--- src/rtl/alarm_zone_scheduler.sv ---
// Multi-zone alarm controller: NZ zones share one exit/entry delay timer, arbitrated round-robin.
// Optional macro ALARM_LATCH_EN: when defined, ALARM holds until disarm instead of following the granted sensor.
module alarm_zone_scheduler #(
    parameter int unsigned NZ        = 4,
    parameter int unsigned TW        = 5,
    parameter int unsigned EXIT_DLY  = 29,
    parameter int unsigned ENTRY_DLY = 29
) (
    input  logic          clock,
    input  logic          areset_n,
    input  logic          inicio,
    input  logic [NZ-1:0] intruso,
    input  logic [NZ-1:0] zone_mask,
    output logic          sirena,
    output logic          armed,
    output logic [NZ-1:0] grant,
    output logic [NZ-1:0] pending,
    output logic          timer_busy
);

    localparam int unsigned PW = $clog2(NZ);
    localparam int unsigned SW = PW + 1;
    localparam logic [TW-1:0] EXIT_LAST  = TW'(EXIT_DLY - 1);
    localparam logic [TW-1:0] ENTRY_LAST = TW'(ENTRY_DLY - 1);

    typedef enum logic [2:0] {
        DISARMED,
        EXIT_WAIT,
        ARMED,
        ENTRY_WAIT,
        ALARM
    } state_t;

    state_t        state, state_next;
    logic [TW-1:0] counter, counter_next;
    logic [NZ-1:0] pending_next, grant_next, req;
    logic [PW-1:0] rr_ptr, rr_next, g_idx, pick_idx;
    logic [SW-1:0] scan;
    logic          pick_found, serve_done;

    always_ff @(posedge clock or negedge areset_n) begin
        if (!areset_n) begin
            state   <= DISARMED;
            counter <= '0;
            pending <= '0;
            grant   <= '0;
            rr_ptr  <= '0;
        end else begin
            state   <= state_next;
            counter <= counter_next;
            pending <= pending_next;
            grant   <= grant_next;
            rr_ptr  <= rr_next;
        end
    end

    // Round-robin scan starting at rr_ptr, plus index of the current owner.
    always_comb begin
        req        = (intruso | pending) & zone_mask;
        pick_idx   = '0;
        pick_found = 1'b0;
        scan       = '0;
        for (int unsigned i = 0; i < NZ; i++) begin
            scan = {1'b0, rr_ptr} + SW'(i);
            if (scan >= SW'(NZ))
                scan = scan - SW'(NZ);
            if (!pick_found && req[scan[PW-1:0]]) begin
                pick_found = 1'b1;
                pick_idx   = scan[PW-1:0];
            end
        end
        g_idx = '0;
        for (int unsigned j = 0; j < NZ; j++)
            if (grant[j])
                g_idx = PW'(j);
    end

    always_comb begin
        state_next   = state;
        counter_next = counter;
        pending_next = pending;
        grant_next   = grant;
        rr_next      = rr_ptr;
        serve_done   = 1'b0;
        case (state)
            DISARMED: begin
                counter_next = '0;
                if (inicio)
                    state_next = EXIT_WAIT;
            end
            EXIT_WAIT: begin
                if (counter == EXIT_LAST) begin
                    state_next   = ARMED;
                    counter_next = '0;
                end else begin
                    counter_next = counter + TW'(1);
                end
            end
            ARMED: begin
                pending_next = (pending | intruso) & zone_mask;
                if (pick_found) begin
                    state_next           = ENTRY_WAIT;
                    grant_next           = '0;
                    grant_next[pick_idx] = 1'b1;
                    counter_next         = '0;
                end
            end
            ENTRY_WAIT: begin
                pending_next = (pending | intruso) & zone_mask;
                if (!zone_mask[g_idx]) begin
                    serve_done = 1'b1;
                end else if (counter == ENTRY_LAST) begin
                    if (intruso[g_idx]) begin
                        state_next   = ALARM;
                        counter_next = '0;
                    end else begin
                        serve_done = 1'b1;
                    end
                end else begin
                    counter_next = counter + TW'(1);
                end
            end
            ALARM: begin
                pending_next = (pending | intruso) & zone_mask;
                counter_next = '0;
`ifdef ALARM_LATCH_EN
                serve_done   = 1'b0;
`else
                if (!intruso[g_idx])
                    serve_done = 1'b1;
`endif
            end
            default: state_next = DISARMED;
        endcase

        // Releasing the timer: owner dropped from the queue, pointer moves past it.
        if (serve_done) begin
            state_next          = ARMED;
            counter_next        = '0;
            grant_next          = '0;
            pending_next[g_idx] = 1'b0;
            rr_next             = (g_idx == PW'(NZ - 1)) ? '0 : g_idx + PW'(1);
        end

        if (!inicio) begin
            state_next   = DISARMED;
            counter_next = '0;
            pending_next = '0;
            grant_next   = '0;
        end
    end

    always_comb begin
        sirena     = (state == ALARM);
        armed      = (state == ARMED) || (state == ENTRY_WAIT) || (state == ALARM);
        timer_busy = (state == EXIT_WAIT) || (state == ENTRY_WAIT);
    end

endmodule
--- config.mk ---
export PLATFORM = ihp-sg13g2
export DESIGN_NAME = alarm_zone_scheduler
export DESIGN_NICKNAME = d
export VERILOG_FILES = /design/src/rtl/alarm_zone_scheduler.sv
export SDC_FILE = /design/constraint.sdc
export NUM_CORES = 1
export LEC_CHECK = 0
export ABC_AREA = 1
export CAP_MARGIN = 20
export CELL_PAD_IN_SITES_DETAIL_PLACEMENT = 1
export CELL_PAD_IN_SITES_GLOBAL_PLACEMENT = 1
export CORE_MARGIN = 20
export CORE_UTILIZATION = 40
export CTS_CLUSTER_SIZE = 7
export DETAILED_ROUTE_END_ITERATION = 12
export DONT_BUFFER_PORTS = 1
export GPL_TIMING_DRIVEN = 0
export PLACE_DENSITY = 0.81
export SLEW_MARGIN = 25
export SYNTH_ARGS = -nofsm -noshare
export SYNTH_HDL_FRONTEND = slang
export SYNTH_SLANG_ARGS = --single-unit
--- constraint.sdc ---
create_clock -name clock -period 1.6 [get_ports clock]
set_input_delay 0.08 -clock clock [delete_from_list [all_inputs] [get_ports clock]]
set_output_delay 0.08 -clock clock [all_outputs]
set_load 0.01 [all_outputs]
Word-level counts from Yosys, hierarchy flattened
Index checks and enable logic that the tools add are counted.
{"block": "op_classes", "n_addsub": 9, "order_cmp": 12, "n_eq_ne": 16, "muxes": 59, "n_bitwise": 4, "n_reduce_logical": 17}
{"operator": "2-to-1 mux 5 bit", "count": 7}
{"operator": "2-to-1 mux 4 bit", "count": 7}
{"operator": "2-to-1 mux 2 bit", "count": 11}
{"operator": "2-to-1 mux 3 bit", "count": 7}
{"operator": "inequality test 4 bit (second input constant)", "count": 5}
{"operator": "one-hot mux 5 bit (4 select lines)", "count": 1}
{"operator": "less-than comparator 2 x 3 -> 1 bit (second input constant)", "count": 6}
{"operator": "2-to-1 mux 1 bit", "count": 16}
{"operator": "one-hot mux 3 bit (5 select lines)", "count": 1}
{"operator": "binary-select mux 1 bit (select 2 bit)", "count": 6}
{"operator": ">= comparator 3 bit (second input constant)", "count": 3}
{"operator": "bitwise AND 4 bit", "count": 2}
{"operator": "subtractor 2 x 1 -> 2 bit (second input constant)", "count": 4}
{"operator": "adder 2 x 2 -> 3 bit (second input constant)", "count": 2}
{"operator": "== test 3 x 2 -> 1 bit (second input constant)", "count": 2}
{"operator": "inequality test 3 x 1 -> 1 bit (second input constant)", "count": 2}
{"operator": "inequality test 6 x 2 -> 1 bit (second input constant)", "count": 1}
{"operator": "AND reduction 6 bit", "count": 1}
{"operator": "adder 5 x 1 -> 5 bit (second input constant)", "count": 1}
{"operator": "== test 5 bit (second input constant)", "count": 1}
{"operator": "logical AND 1 bit", "count": 5}
{"operator": "inequality test 5 bit (second input constant)", "count": 1}
{"operator": "demux 1 bit (select 2 bit)", "count": 2}
{"operator": ">= comparator 2 x 1 -> 1 bit (second input constant)", "count": 2}
{"operator": "17 further kinds", "count": 21}
{"block": "totals", "ff_bits": 18, "input_bits": 11, "output_inout_bits": 11, "word_cells": 122}

Logic depth before layout (Yosys ltp)
Gate-level depths: netlist of run 1.
{"block": "logic_depth", "word_depth": 22, "mapped_depth": 13}

Worst setup path before layout of run 1
No wires, ideal clock.
{"block": "synth_timing", "path_kind": "register -> register", "start": "reg grant[2]", "end": "reg state[1]", "setup_ns": 0.118, "arrival_ns": 1.050, "slack_ns": 0.432, "stages_incl_launch_ff": 13, "path_buffers": 0, "cell_sequence": "dfrbpq_1 inv_4 nand2_2 nand3_1 nand2_2 nand2_2 nand2_2 nand3_1 nor2b_2 nand2b_2 nand2_2 nand2_2 nand2_1"}
{"block": "synth_via", "elab_chain_cells": 10, "word_cells_on_any_way": 19}
{"element": "start, declared", "line": "16", "rtl": "output logic [NZ-1:0] grant,"}
{"element": "start signal, assigned", "line": "52", "rtl": "grant <= grant_next;"}
{"element": "2-to-1 mux 2 bit * (2 in series)", "line": "74", "rtl": "if (grant[j])"}
{"element": "binary-select mux 1 bit (select 2 bit)", "line": "113, 129"}
{"element": "2-to-1 mux 1 bit (not written as such)", "line": "113, 129"}
{"element": "2-to-1 mux 1 bit", "line": "113, 129"}
{"element": "2-to-1 mux 1 bit", "line": "112", "rtl": "end else if (counter == ENTRY_LAST) begin"}
{"element": "2-to-1 mux 1 bit", "line": "110", "rtl": "if (!zone_mask[g_idx]) begin"}
{"element": "one-hot mux 1 bit (2 select lines)", "line": "85", "rtl": "case (state)"}
{"element": "inequality test 4 bit (no line), or another cell as far along"}
{"element": "AND reduction 6 bit (no line) / 2-to-1 mux 3 bit (equally long branches)"}
{"element": "end signal, assigned", "line": "49", "rtl": "state <= state_next;"}
{"element": "end, declared", "line": "34", "rtl": "state_t state, state_next;"}
Every way passes the cells marked *; elsewhere a longest branch is shown, timed or not. The select of a mux whose other input is x is not followed.
A chain may end at the register's enable or synchronous reset.

Worst setup path in the final report of run 1
{"block": "layout_timing", "start": "reg pending[2]", "end": "reg counter[3]"}
{"block": "layout_via", "elab_chain_cells": 16, "word_cells_on_any_way": 22}
{"element": "start, declared", "line": "17", "rtl": "output logic [NZ-1:0] pending,"}
{"element": "start signal, assigned", "line": "51", "rtl": "pending <= pending_next;"}
{"element": "OR 4 bit *", "line": "59", "rtl": "req = (intruso | pending) & zone_mask;"}
{"element": "bitwise AND 4 bit *", "line": "59"}
{"element": "binary-select mux 1 bit (select 2 bit)", "line": "67", "rtl": "if (!pick_found && req[scan[PW-1:0]]) begin"}
{"element": "2-to-1 mux 1 bit (not written as such)", "line": "67"}
{"element": "2-to-1 mux 1 bit", "line": "67"}
{"element": "zero test 1 bit", "line": "67"}
{"element": "logical AND 1 bit", "line": "67"}
{"element": "2-to-1 mux 1 bit", "line": "67"}
{"element": "zero test 1 bit", "line": "67"}
{"element": "logical AND 1 bit", "line": "67"}
{"element": "2-to-1 mux 1 bit", "line": "67"}
{"element": "zero test 1 bit", "line": "67"}
{"element": "logical AND 1 bit", "line": "67"}
{"element": "2-to-1 mux 1 bit *", "line": "67"}
{"element": "inequality test 4 bit (no line) *"}
{"element": "AND reduction 4 bit (no line) *"}
{"element": "end signal, assigned", "line": "50", "rtl": "counter <= counter_next;"}
{"element": "end, declared", "line": "35", "rtl": "logic [TW-1:0] counter, counter_next;"}
Marked as above.

==> out/metrics.csv, run 1 <==
stage,metric,value,unit
placement,port_buffers,0,
floorplan,boundaryPins,22,
global_route,grt_pass1_vias,1328,
setup_path,crit_path_start,pending[2],
global_route,grt_pass1_wl,7.96,mm
logic_synthesis,synth_top_cell_area_share,0.373,
global_route,grt_use_metal4,0,
sta,slew-limit-headroom,0.898,
cells_and_area,nFillCells,415,
global_route,grt_overflow_total,0,
setup_path,cp_slowest_stage_delay,0.23,ns
global_route,grt_antenna_before_repair,0,
clock_tree,cts_buffers,5,
pwr,pwr_density_cell,751,nW/um2
sta,maxSlewViolCount,0,
drt,ant_nets,0,
drt,drt-pass1-iter-count,4,
drt,first_iter_violations,69,
job,drv_cap,0,
drt,vias_per_cell,5.93,
sta,layout_min_cycle_time,1.34,ns
sta,finalCritPeriodShare,0.835,
sta,timing.fmax,749,MHz
pwr,peakVddDrop,6.43,mV
logic_synthesis,yosys_warnings,1,
clock_tree,cts_tree,done,
clock_tree,htree_levels,2,
logic_synthesis,synth_area_leader_cell,dfrbpq_1,
logic_synthesis,synthesis.instances,197,
setup_path,cp_cell_sequence,"nor2_1, nor2_1, nand2_1, nand2_1, nor2_1, nand4_1, nand2_1, nand2_1, o21ai_1",
drt,vias,1252,
logic_synthesis,ys_ff_latch,18,
placement,gp_congestion,0.518,
sta,setup_viol,0,
pwr,leakage,0.171,uW
global_route,busiest_layer,Metal2,
floorplan,core,5480,um2
setup_path,start_kind,flop,
sta,hold_viol_final,0,
floorplan,rows,19,
drt,routedWlPerCell,23.8,um
cells_and_area,multiInputGateArea,1320,um2
global_route,grt_use_total,0.0510,
setup_path,timing.rr.start,pending[2],
cells_and_area,drive_above_1_share,0.118,
logic_synthesis,synthTopCellsByCount,"nand2_1, nor2_1, inv_1, dfrbpq_1, nand2_2",
sta,fin_skew,0.00365,ns
setup_path,reg2reg_slack,0.26,ns
setup_path,end_kind,flop,
setup_path,slowest_stage,nand4_1,
floorplan,die_x,117,um
logic_synthesis,ys_types,22,
setup_path,cp.arrival,1.39,ns
clock_tree,clock_latency,0.18,ns
sta,rsz0062_at_grt,false,
sta,drv_fanout,0,
global_route,grt_max_degree,10,
min_path,hp-start,inicio,
clock_tree,clk_pin_slew_worst_paths,0.04,ns
logic_synthesis,syn_avg_cell_area,12.0,um2
setup_path,worstPathMaxFanout,5,
logic_synthesis,yosys_most_used_dff,dfrbpq_1,
drt,drcViolationCount,0,
logic_synthesis,synth_nets,208,
clock_tree,clockBufferDepth,2,
floorplan,dieArea,13700,um2
floorplan,die_h,117,um
min_path,hold_class,in -> reg,
floorplan,start_util,0.432,
global_route,metal2_usage,0.115,
logic_synthesis,synthesis.area,2370,um2
sta,worst_slew_pin_slew,0.255,ns
cells_and_area,final_core_util,0.462,
global_route,grt_use_metal3,0.0918,
setup_path,critPathKind,reg -> reg,
placement,dp_hpwl,4.03,mm
logic_synthesis,yosysMostFrequentCell,nand2_1,
drt,drt-total-wl,5.03,mm
cells_and_area,register_area,882,um2
setup_path,cp.required,1.65,ns
logic_synthesis,synth_area_leaders,"dfrbpq_1, nand2_1, nor2_1",
status,status,finished clean,
logic_synthesis,yosysSeqAreaShare,0.373,
cells_and_area,fin_nets,222,
clock_tree,cts_root_buf,buf_4,
setup_path,critPathMostFrequentCell,nand2_1,
cells_and_area,diodes,0,
floorplan,taps,0,
clock_tree,clock_sinks,18,
cells_and_area,syn_to_final_growth,7.13,%
sta,tns,0,ns
[power breakdown]
| part | internal, uW | switching, uW | total [uW] |
|---|---|---|---|
| clock | 118 | 105 | 224 |
| combinational | 287 | 491 | 778 |
| sequential | 791 | 110 | 901 |
[critical path: cells and delay by family, from the launching register on]
| kind | cells | cell delay (ns) |
|---|---|---|
| DFF | 1 | 0.21 |
| and+or+nand+nor | 8 | 0.95 |
| AOI/OAI and AO/OA | 1 | 0.04 |
[per-layer routing]
layer   up-vias  wire length, um
Metal5        -                2
Metal4        2               79
Metal3       16             2470
Metal2      571             2470
Metal1      663                -
[timing repair]
action                     in CTS  in global routing
hold buffers                    3                  0
setup buffers                   0                  2
gates resized for setup         0                  0
setup endpoints to repair       0                  1
hold endpoints to repair       11                  0
[through the flow]
step           instances  total power [uW]  hold WS [ns]  setup WS [ns]  area, um2
3_3_place_gp         197              1640         0.181          0.176       2370
4_1_cts              207              1910        0.0373          0.134       2500
5_1_grt              211              2050        0.0364          0.105       2530
2_1_floorplan        197              1480         0.171          0.432       2370
3_5_place_dp         197              1670         0.181          0.154       2370
6_report             211              1900        0.0424          0.265       2530
[layout make-up]
| class | count | area share |
|---|---|---|
| Timing Repair Buffer | 7 | 0.0336 |
| Clock inverter | 2 | 0.00429 |
| Sequential cell | 18 | 0.348 |
| Clock buffer | 5 | 0.0286 |
| Multi-Input combinational cell | 155 | 0.522 |
| Buffer | 1 | 0.00931 |
| Inverter | 23 | 0.0544 |
[layout by cell type, fill, tap and decap left out, drive strengths merged]
master | netlist | layout
nand2 | 67 | 67
nor2 | 33 | 33
inv | 23 | 25
dfrbpq | 18 | 18
nand3 | 11 | 11
o21ai | 10 | 10
buf | 1 | 10
nor3 | 9 | 9
nor2b | 6 | 6
a21oi | 6 | 6
nand2b | 4 | 4
xnor2 | 3 | 3
dlygate4sd3 | 0 | 3
nand4 | 2 | 2
a221oi | 2 | 2
a21o | 1 | 1
xor2 | 1 | 1
[registers in the layout (all words and copies together), names as in the netlist]
signal	cells
pending	4
grant	4
state	3
rr_ptr	2
counter	5
[kinds of logic after synthesis]
logic type | Yosys count | synth area share
AND/OR/NAND/NOR | 132 | 0.453
flip-flops | 18 | 0.373
XOR/XNOR | 4 | 0.0245
AO/OA/AOI/OAI | 19 | 0.0813
buffers and inverters | 24 | 0.0683
[final timing paths]
kind	to	cells past startpoint
worst max-delay path	counter[3]	9
worst max register to register	counter[3]	9
max in group asynchronous	pending[2]	2
worst min-delay path	pending[1]	3
worst min register to register	counter[1]	2
min in group asynchronous	state[2]	1
No activity file was read; power rests on OpenSTA's default activity.
==> run 2, diff against run 1 <==
PLACE_DENSITY = 0.84   (was 0.81)
clock period = 1.2 ns   (was 1.6 ns; I/O delays follow)
==> out/metrics.csv, run 2 (synthesized netlist as in run 1, its figures left out) <==
stage,metric,value,unit,change
status,status,"complete, but fails checks",,
status,violations,setup timing,,
pwr,peakVddDrop,11.7,mV,+81%
setup_path,slowest_stage,dfrbpq_2,,
placement,gp_congestion,0.516,,-0.48%
global_route,grt_antenna_before_repair,0,,unchanged
cells_and_area,mostFrequentLayoutCells,"nand2_1, nand2_2, inv_1",,
floorplan,start_util,0.432,,unchanged
sta,timing.final.ws_setup,-0.183,ns,-0.448 ns
clock_tree,cts_root_buf,buf_4,,
drt,ant_nets,0,,unchanged
cells_and_area,diodes,0,,unchanged
cells_and_area,biggestRegsByFlops,"counter: 5 flops, grant: 4 flops, pending: 4 flops",,
drt,drt-total-wl,6.14,mm,+22%
clock_tree,clock_sinks,18,,unchanged
cells_and_area,fin_nets,239,,+7.7%
floorplan,core,5480,um2,unchanged
sta,slew-limit-headroom,0.903,,+0.00459
floorplan,die_x,117,um,unchanged
clock_tree,htree_levels,2,,unchanged
setup_path,cp_slowest_stage_delay,0.26,ns,+0.03 ns
cells_and_area,largest_register_ffs,5,,unchanged
setup_path,timing.rr.start,grant[2],,
clock_tree,clk_pin_slew_worst_paths,0.04,ns,about the same
setup_path,cp_cell_sequence,"inv_4, nand2_2, nand3_1, nand2_1, nand2_2, nand2_2, buf_2, nand2_2, buf_8, buf_16, inv_8, nor2_2, a221oi_1",,
cells_and_area,final_common_cell,nand2_1,,
cells_and_area,finish.instance_area,2860,um2,+13%
floorplan,rows,19,,unchanged
cells_and_area,top_register,counter,,
cells_and_area,drive_above_1_share,0.303,,+0.184
placement,placed_area,2370,um2,unchanged
min_path,hold_class,in -> reg,,
drt,vias,1430,,+14%
global_route,grt_max_degree,19,,+9
sta,maxSlewViolCount,0,,unchanged
sta,hold_viol_final,0,,unchanged
global_route,grt_use_total,0.0573,,+0.00630
clock_tree,cts_buffers,5,,unchanged
pwr,leakage,0.151,uW,-11%
drt,routedWlPerCell,26.9,um,+13%
floorplan,dieArea,13700,um2,unchanged
setup_path,cp.arrival,1.42,ns,+0.03 ns
drt,vias_per_cell,6.27,,+5.7%
setup_path,start_kind,flop,,
sta,setup_viol,18,,+18
placement,placed_cells,197,,unchanged
clock_tree,clock_latency,0.18,ns,about the same
setup_path,path_buf_inv,5,,+5
placement,port_buffers,0,,unchanged
min_path,hp-start,inicio,,
pwr,pwr_density_cell,1010,nW/um2,+34%
setup_path,crit_family,simple AND/OR/NAND/NOR gates,,
global_route,grt_overflow_total,0,,unchanged
setup_path,worstPathMaxFanout,5,,unchanged
sta,worst_slew_pin_slew,0.243,ns,-0.0115 ns
clock_tree,cts_tree,done,,
floorplan,die_h,117,um,unchanged
sta,layout_min_cycle_time,1.38,ns,+0.0476 ns
global_route,grt_pass1_wl,8.89,mm,+12%
floorplan,boundaryPins,22,,unchanged
drt,first_iter_violations,64,,-7.2%
setup_path,cp.required,1.24,ns,-0.41 ns
setup_path,critPathMostFrequentCell,nand2_2,,
drt,drcViolationCount,0,,unchanged
cells_and_area,final_cell_count_no_fill,228,,+8.1%
placement,dp_hpwl,4.33,mm,+7.5%
clock_tree,clockBufferDepth,2,,unchanged
sta,timing.fmax,723,MHz,-3.4%
sta,fin_skew,0.00279,ns,-0.000854 ns
drt,drt-pass1-iter-count,4,,unchanged
setup_path,crit_path_start,grant[2],,
job,drv_cap,0,,unchanged
sta,rsz0062_at_grt,true,,
floorplan,taps,0,,unchanged
cells_and_area,syn_to_final_growth,20.9,%,
global_route,grt_pass1_vias,1388,,+4.5%
setup_path,critPathKind,reg -> reg,,
sta,drv_fanout,0,,unchanged
sta,finalCritPeriodShare,1.15,,+0.318
setup_path,end_kind,flop,,
==> run 2: changes by cell type in the layout (fill, tap and decap cells not counted), sizes merged <==
cell / before / now
buf: 10 / 28
dlygate4sd3: 3 / 2
==> run 2: final timing paths <==
check                      depth (start not counted)  slack [ns]          to
setup / recovery                                  13       -0.18  pending[0]
hold / removal                                     2        0.04  pending[3]
setup reg to reg                                  13       -0.18  pending[0]
max in group asynchronous                          3        0.41  counter[4]
min in group asynchronous                          2        0.48    state[2]
hold reg to reg                                    2        0.33  counter[2]
==> run 2: repair_timing <==
item,in CTS,in global routing
gates resized for setup,22,27
setup buffers,11,9
hold buffers,2,0
endpoints found under the setup margin,16,18
pin swaps,8,12
endpoints found under the hold margin,20,0
==> run 2: layer usage <==
metal | vias to the layer above | track usage | part of all wire | wire length (um)
Metal1 | 699 | - | - | -
Metal2 | 678 | 0.151 | 0.53 | 3230
Metal3 | 53 | 0.0859 | 0.43 | 2620
Metal4 | 0 | 0.00103 | 0.048 | 293
Metal5 | - | 0 | 0 | 0
==> run 2: per-stage QoR <==
| step | worst slack (ns) | total power, uW | utilization | TNS [ns] | hold slack (ns) |
|---|---|---|---|---|---|
| finish | -0.183 | 2880 | 0.522 | -2.13 | 0.0377 |
| global route | -0.254 | 3060 | 0.522 | -3.73 | 0.0381 |
| CTS | -0.0778 | 2680 | 0.481 | -0.514 | 0.0236 |
| detailed placement | -0.286 | 2250 | 0.432 | -2.74 | 0.165 |
| global placement | -0.202 | 2180 | 0.432 | -1.80 | 0.160 |
| floorplan | 0.0320 | 1980 | - | 0 | 0.151 |
==> run 2: area by class of cell <==
type,instances,area (um2)
Clock buffer,5,72.6
Sequential cell,18,891
Buffer,1,23.6
Timing Repair Buffer,24,252
Clock inverter,2,10.9
Fill cell,417,2620
Inverter,23,152
Multi-Input combinational cell,155,1460
==> run 2: power by group <==
| group | total (uW) | internal, uW | switching, uW |
|---|---|---|---|
| registers | 1240 | 1070 | 171 |
| clock network | 300 | 158 | 142 |
| logic | 1340 | 528 | 817 |
==> run 3, diff against run 2 <==
PLACE_DENSITY = 0.81   (was 0.84)
clock period = 1.65 ns   (was 1.2 ns; I/O delays follow)
==> out/metrics.csv, run 3 (synthesized netlist as in run 1, its figures left out) <==
stage,metric,value,unit,change
drt,drt-pass1-iter-count,4,,unchanged
global_route,grt_pass1_vias,1330,,-4.2%
cells_and_area,biggestRegsByFlops,"counter: 5 flops, grant: 4 flops, pending: 4 flops",,
cells_and_area,largest_register_ffs,5,,unchanged
floorplan,core,5480,um2,unchanged
drt,wirelength_metal2,2.43,mm,-25%
clock_tree,clock_latency,0.18,ns,about the same
drt,dr_wl_metal4,63,um,-78%
setup_path,reg2reg_slack,0.19,ns,+0.37 ns
cells_and_area,diodes,0,,unchanged
setup_path,timing.rr.start,grant[2],,
pwr,peakVddDrop,6.29,mV,-46%
setup_path,start_kind,flop,,
setup_path,crit_path_start,grant[2],,
clock_tree,cts_tree,done,,
floorplan,boundaryPins,22,,unchanged
sta,fin_skew,0.00336,ns,+0.000566 ns
placement,gp_congestion,0.518,,+0.48%
pwr,internal-power,1160,uW,-34%
pwr,p_total,1840,uW,-36%
clock_tree,htree_levels,2,,unchanged
sta,hold_viol_final,0,,unchanged
clock_tree,cts_buffers,5,,unchanged
pwr,power.switching,685,uW,-39%
sta,setup_viol,0,,-18
floorplan,die_x,117,um,unchanged
clock_tree,cts_root_buf,buf_4,,
setup_path,worstPathMaxFanout,8,,+3
pwr,p_clk_frac,0.118,,+0.014
status,status,finished clean,,
sta,drv_fanout,0,,unchanged
cells_and_area,mostFrequentLayoutCells,"nand2_1, nor2_1, inv_1",,
global_route,grt_overflow_total,0,,unchanged
min_path,hold_class,in -> reg,,
global_route,grt_max_degree,9,,-10
global_route,grt_pass1_wl,8.09,mm,-9.0%
floorplan,start_util,0.432,,unchanged
clock_tree,clock_sinks,18,,unchanged
cells_and_area,drive_above_1_share,0.115,,-0.188
min_path,min_to,pending[1],,
drt,first_iter_violations,54,,-16%
clock_tree,clk_pin_slew_worst_paths,0.04,ns,about the same
drt,dr_wl_metal3,2.56,mm,-2.3%
drt,vias_per_cell,6.05,,-3.5%
floorplan,rows,19,,unchanged
clock_tree,postCtsHoldBufs,5,,+3
placement,port_buffers,0,,unchanged
cells_and_area,fin_nets,220,,-7.9%
sta,timing.fmax,684,MHz,-5.5%
cells_and_area,syn_to_final_growth,6.98,%,
sta,timing.final.ws_setup,0.187,ns,+0.370 ns
drt,drcViolationCount,0,,unchanged
job,drv_cap,0,,unchanged
floorplan,taps,0,,unchanged
drt,ant_nets,0,,unchanged
sta,slew-limit-headroom,0.894,,-0.00868
clock_tree,cts_resized,0,,-100%
cells_and_area,top_register,counter,,
setup_path,critPathKind,reg -> reg,,
sta,worst_slew_pin_slew,0.265,ns,+0.0218 ns
drt,vias,1265,,-12%
setup_path,r2r_end,state[1],,
min_path,hp-start,inicio,,
clock_tree,cts_setup_buffers,0,,-11
pwr,seqPwrFrac,0.475,,+0.045
sta,tns,0,ns,+2.13 ns
pwr,pwr_density_cell,728,nW/um2,-28%
sta,finalCritPeriodShare,0.886,,-0.266
pwr,combPwrFrac,0.407,,-0.059
setup_path,end_kind,flop,,
drt,drt-total-wl,5.06,mm,-18%
min_path,hold_depth,3,,+1
sta,layout_min_cycle_time,1.46,ns,+0.0798 ns
floorplan,dieArea,13700,um2,unchanged
placement,dp_hpwl,4.03,mm,-7.0%
sta,rsz0062_at_grt,false,,
placement,pre_cts_slack,0.204,ns,+0.489 ns
global_route,grt_use_total,0.0522,,-0.00512
cells_and_area,final_common_cell,nand2_1,,
setup_path,cp.required,1.72,ns,+0.48 ns
cells_and_area,nFillCells,413,,-0.96%
pwr,switching_share,0.372,,-0.0203
setup_path,reg2regPathDepth,12,,-1
global_route,grt_antenna_before_repair,0,,unchanged
drt,routedWlPerCell,24.2,um,-10%
clock_tree,clockBufferDepth,2,,unchanged
sta,maxSlewViolCount,0,,unchanged
setup_path,cp.arrival,1.53,ns,+0.11 ns
pwr,leakage,0.172,uW,+13%
floorplan,die_h,117,um,unchanged
run 3: cell types whose count changed in the layout (fill, tap and decap cells not counted), moves of 5 or more:
| cell | change |
|---|---|
| buf_1 | -17 |
| nor2_1 | +15 |
| nor2_2 | -15 |
| nand2_1 | +10 |
| nand2_2 | -10 |
| dfrbpq_1 | +5 |
| dfrbpq_2 | -5 |
run 3: final cells by class:
class | count | area [um2] | share of cell area
sequential | 18 | 882 | 0.348
buffer | 1 | 23.6 | 0.00932
clock inverter | 2 | 10.9 | 0.00430
timing repair buffer | 5 | 81.6 | 0.0323
inverter | 23 | 138 | 0.0545
multi-input combinational | 155 | 1320 | 0.523
clock buffer | 5 | 72.6 | 0.0287
run 3: metal layers:
layer   share of wire  up-vias  GRT usage
Metal2           0.48      587      0.116
Metal1              -      659          -
Metal3           0.51       17     0.0952
Metal5        0.00040        -          0
Metal4          0.012        2          0
run 3: stage by stage:
step / cells / util / cell area [um2] / hold WS [ns]
after floorplan: 197 / - / 2370 / 0.174
after global placement: 197 / 0.432 / 2370 / 0.183
after detailed placement: 197 / 0.432 / 2370 / 0.183
after global routing: 209 / 0.462 / 2530 / 0.0389
final: 209 / 0.462 / 2530 / 0.0439
after CTS: 209 / 0.462 / 2530 / 0.0398
run 3: power groups by stage:
stage	sequential [uW]	combinational (uW)	clock, uW
global placement	880	708	0
floorplan	851	588	0
CTS	880	751	227
detailed placement	887	731	0
finish	875	749	218
global route	890	852	241
run 3: how the worst max path moves through the flow:
stage,to,cells after the start
floorplan,state[1],12
global placement,state[1],11
detailed placement,state[1],12
CTS,state[1],12
global route,state[1],12
finish,state[1],12
run 3: worst max-delay path, stage by stage (launching register included):
cell and delay (ns):
dfrbpq_1 0.31, inv_4 0.06, nand2_2 0.06, nand3_1 0.08, nand2b_1 0.07, nand2_2 0.05, nand2_2 0.04, nand3_1 0.24
nor2b_2 0.14, nand2b_2 0.16, nand2_2 0.07, nand2_2 0.05, nand2_1 0.03
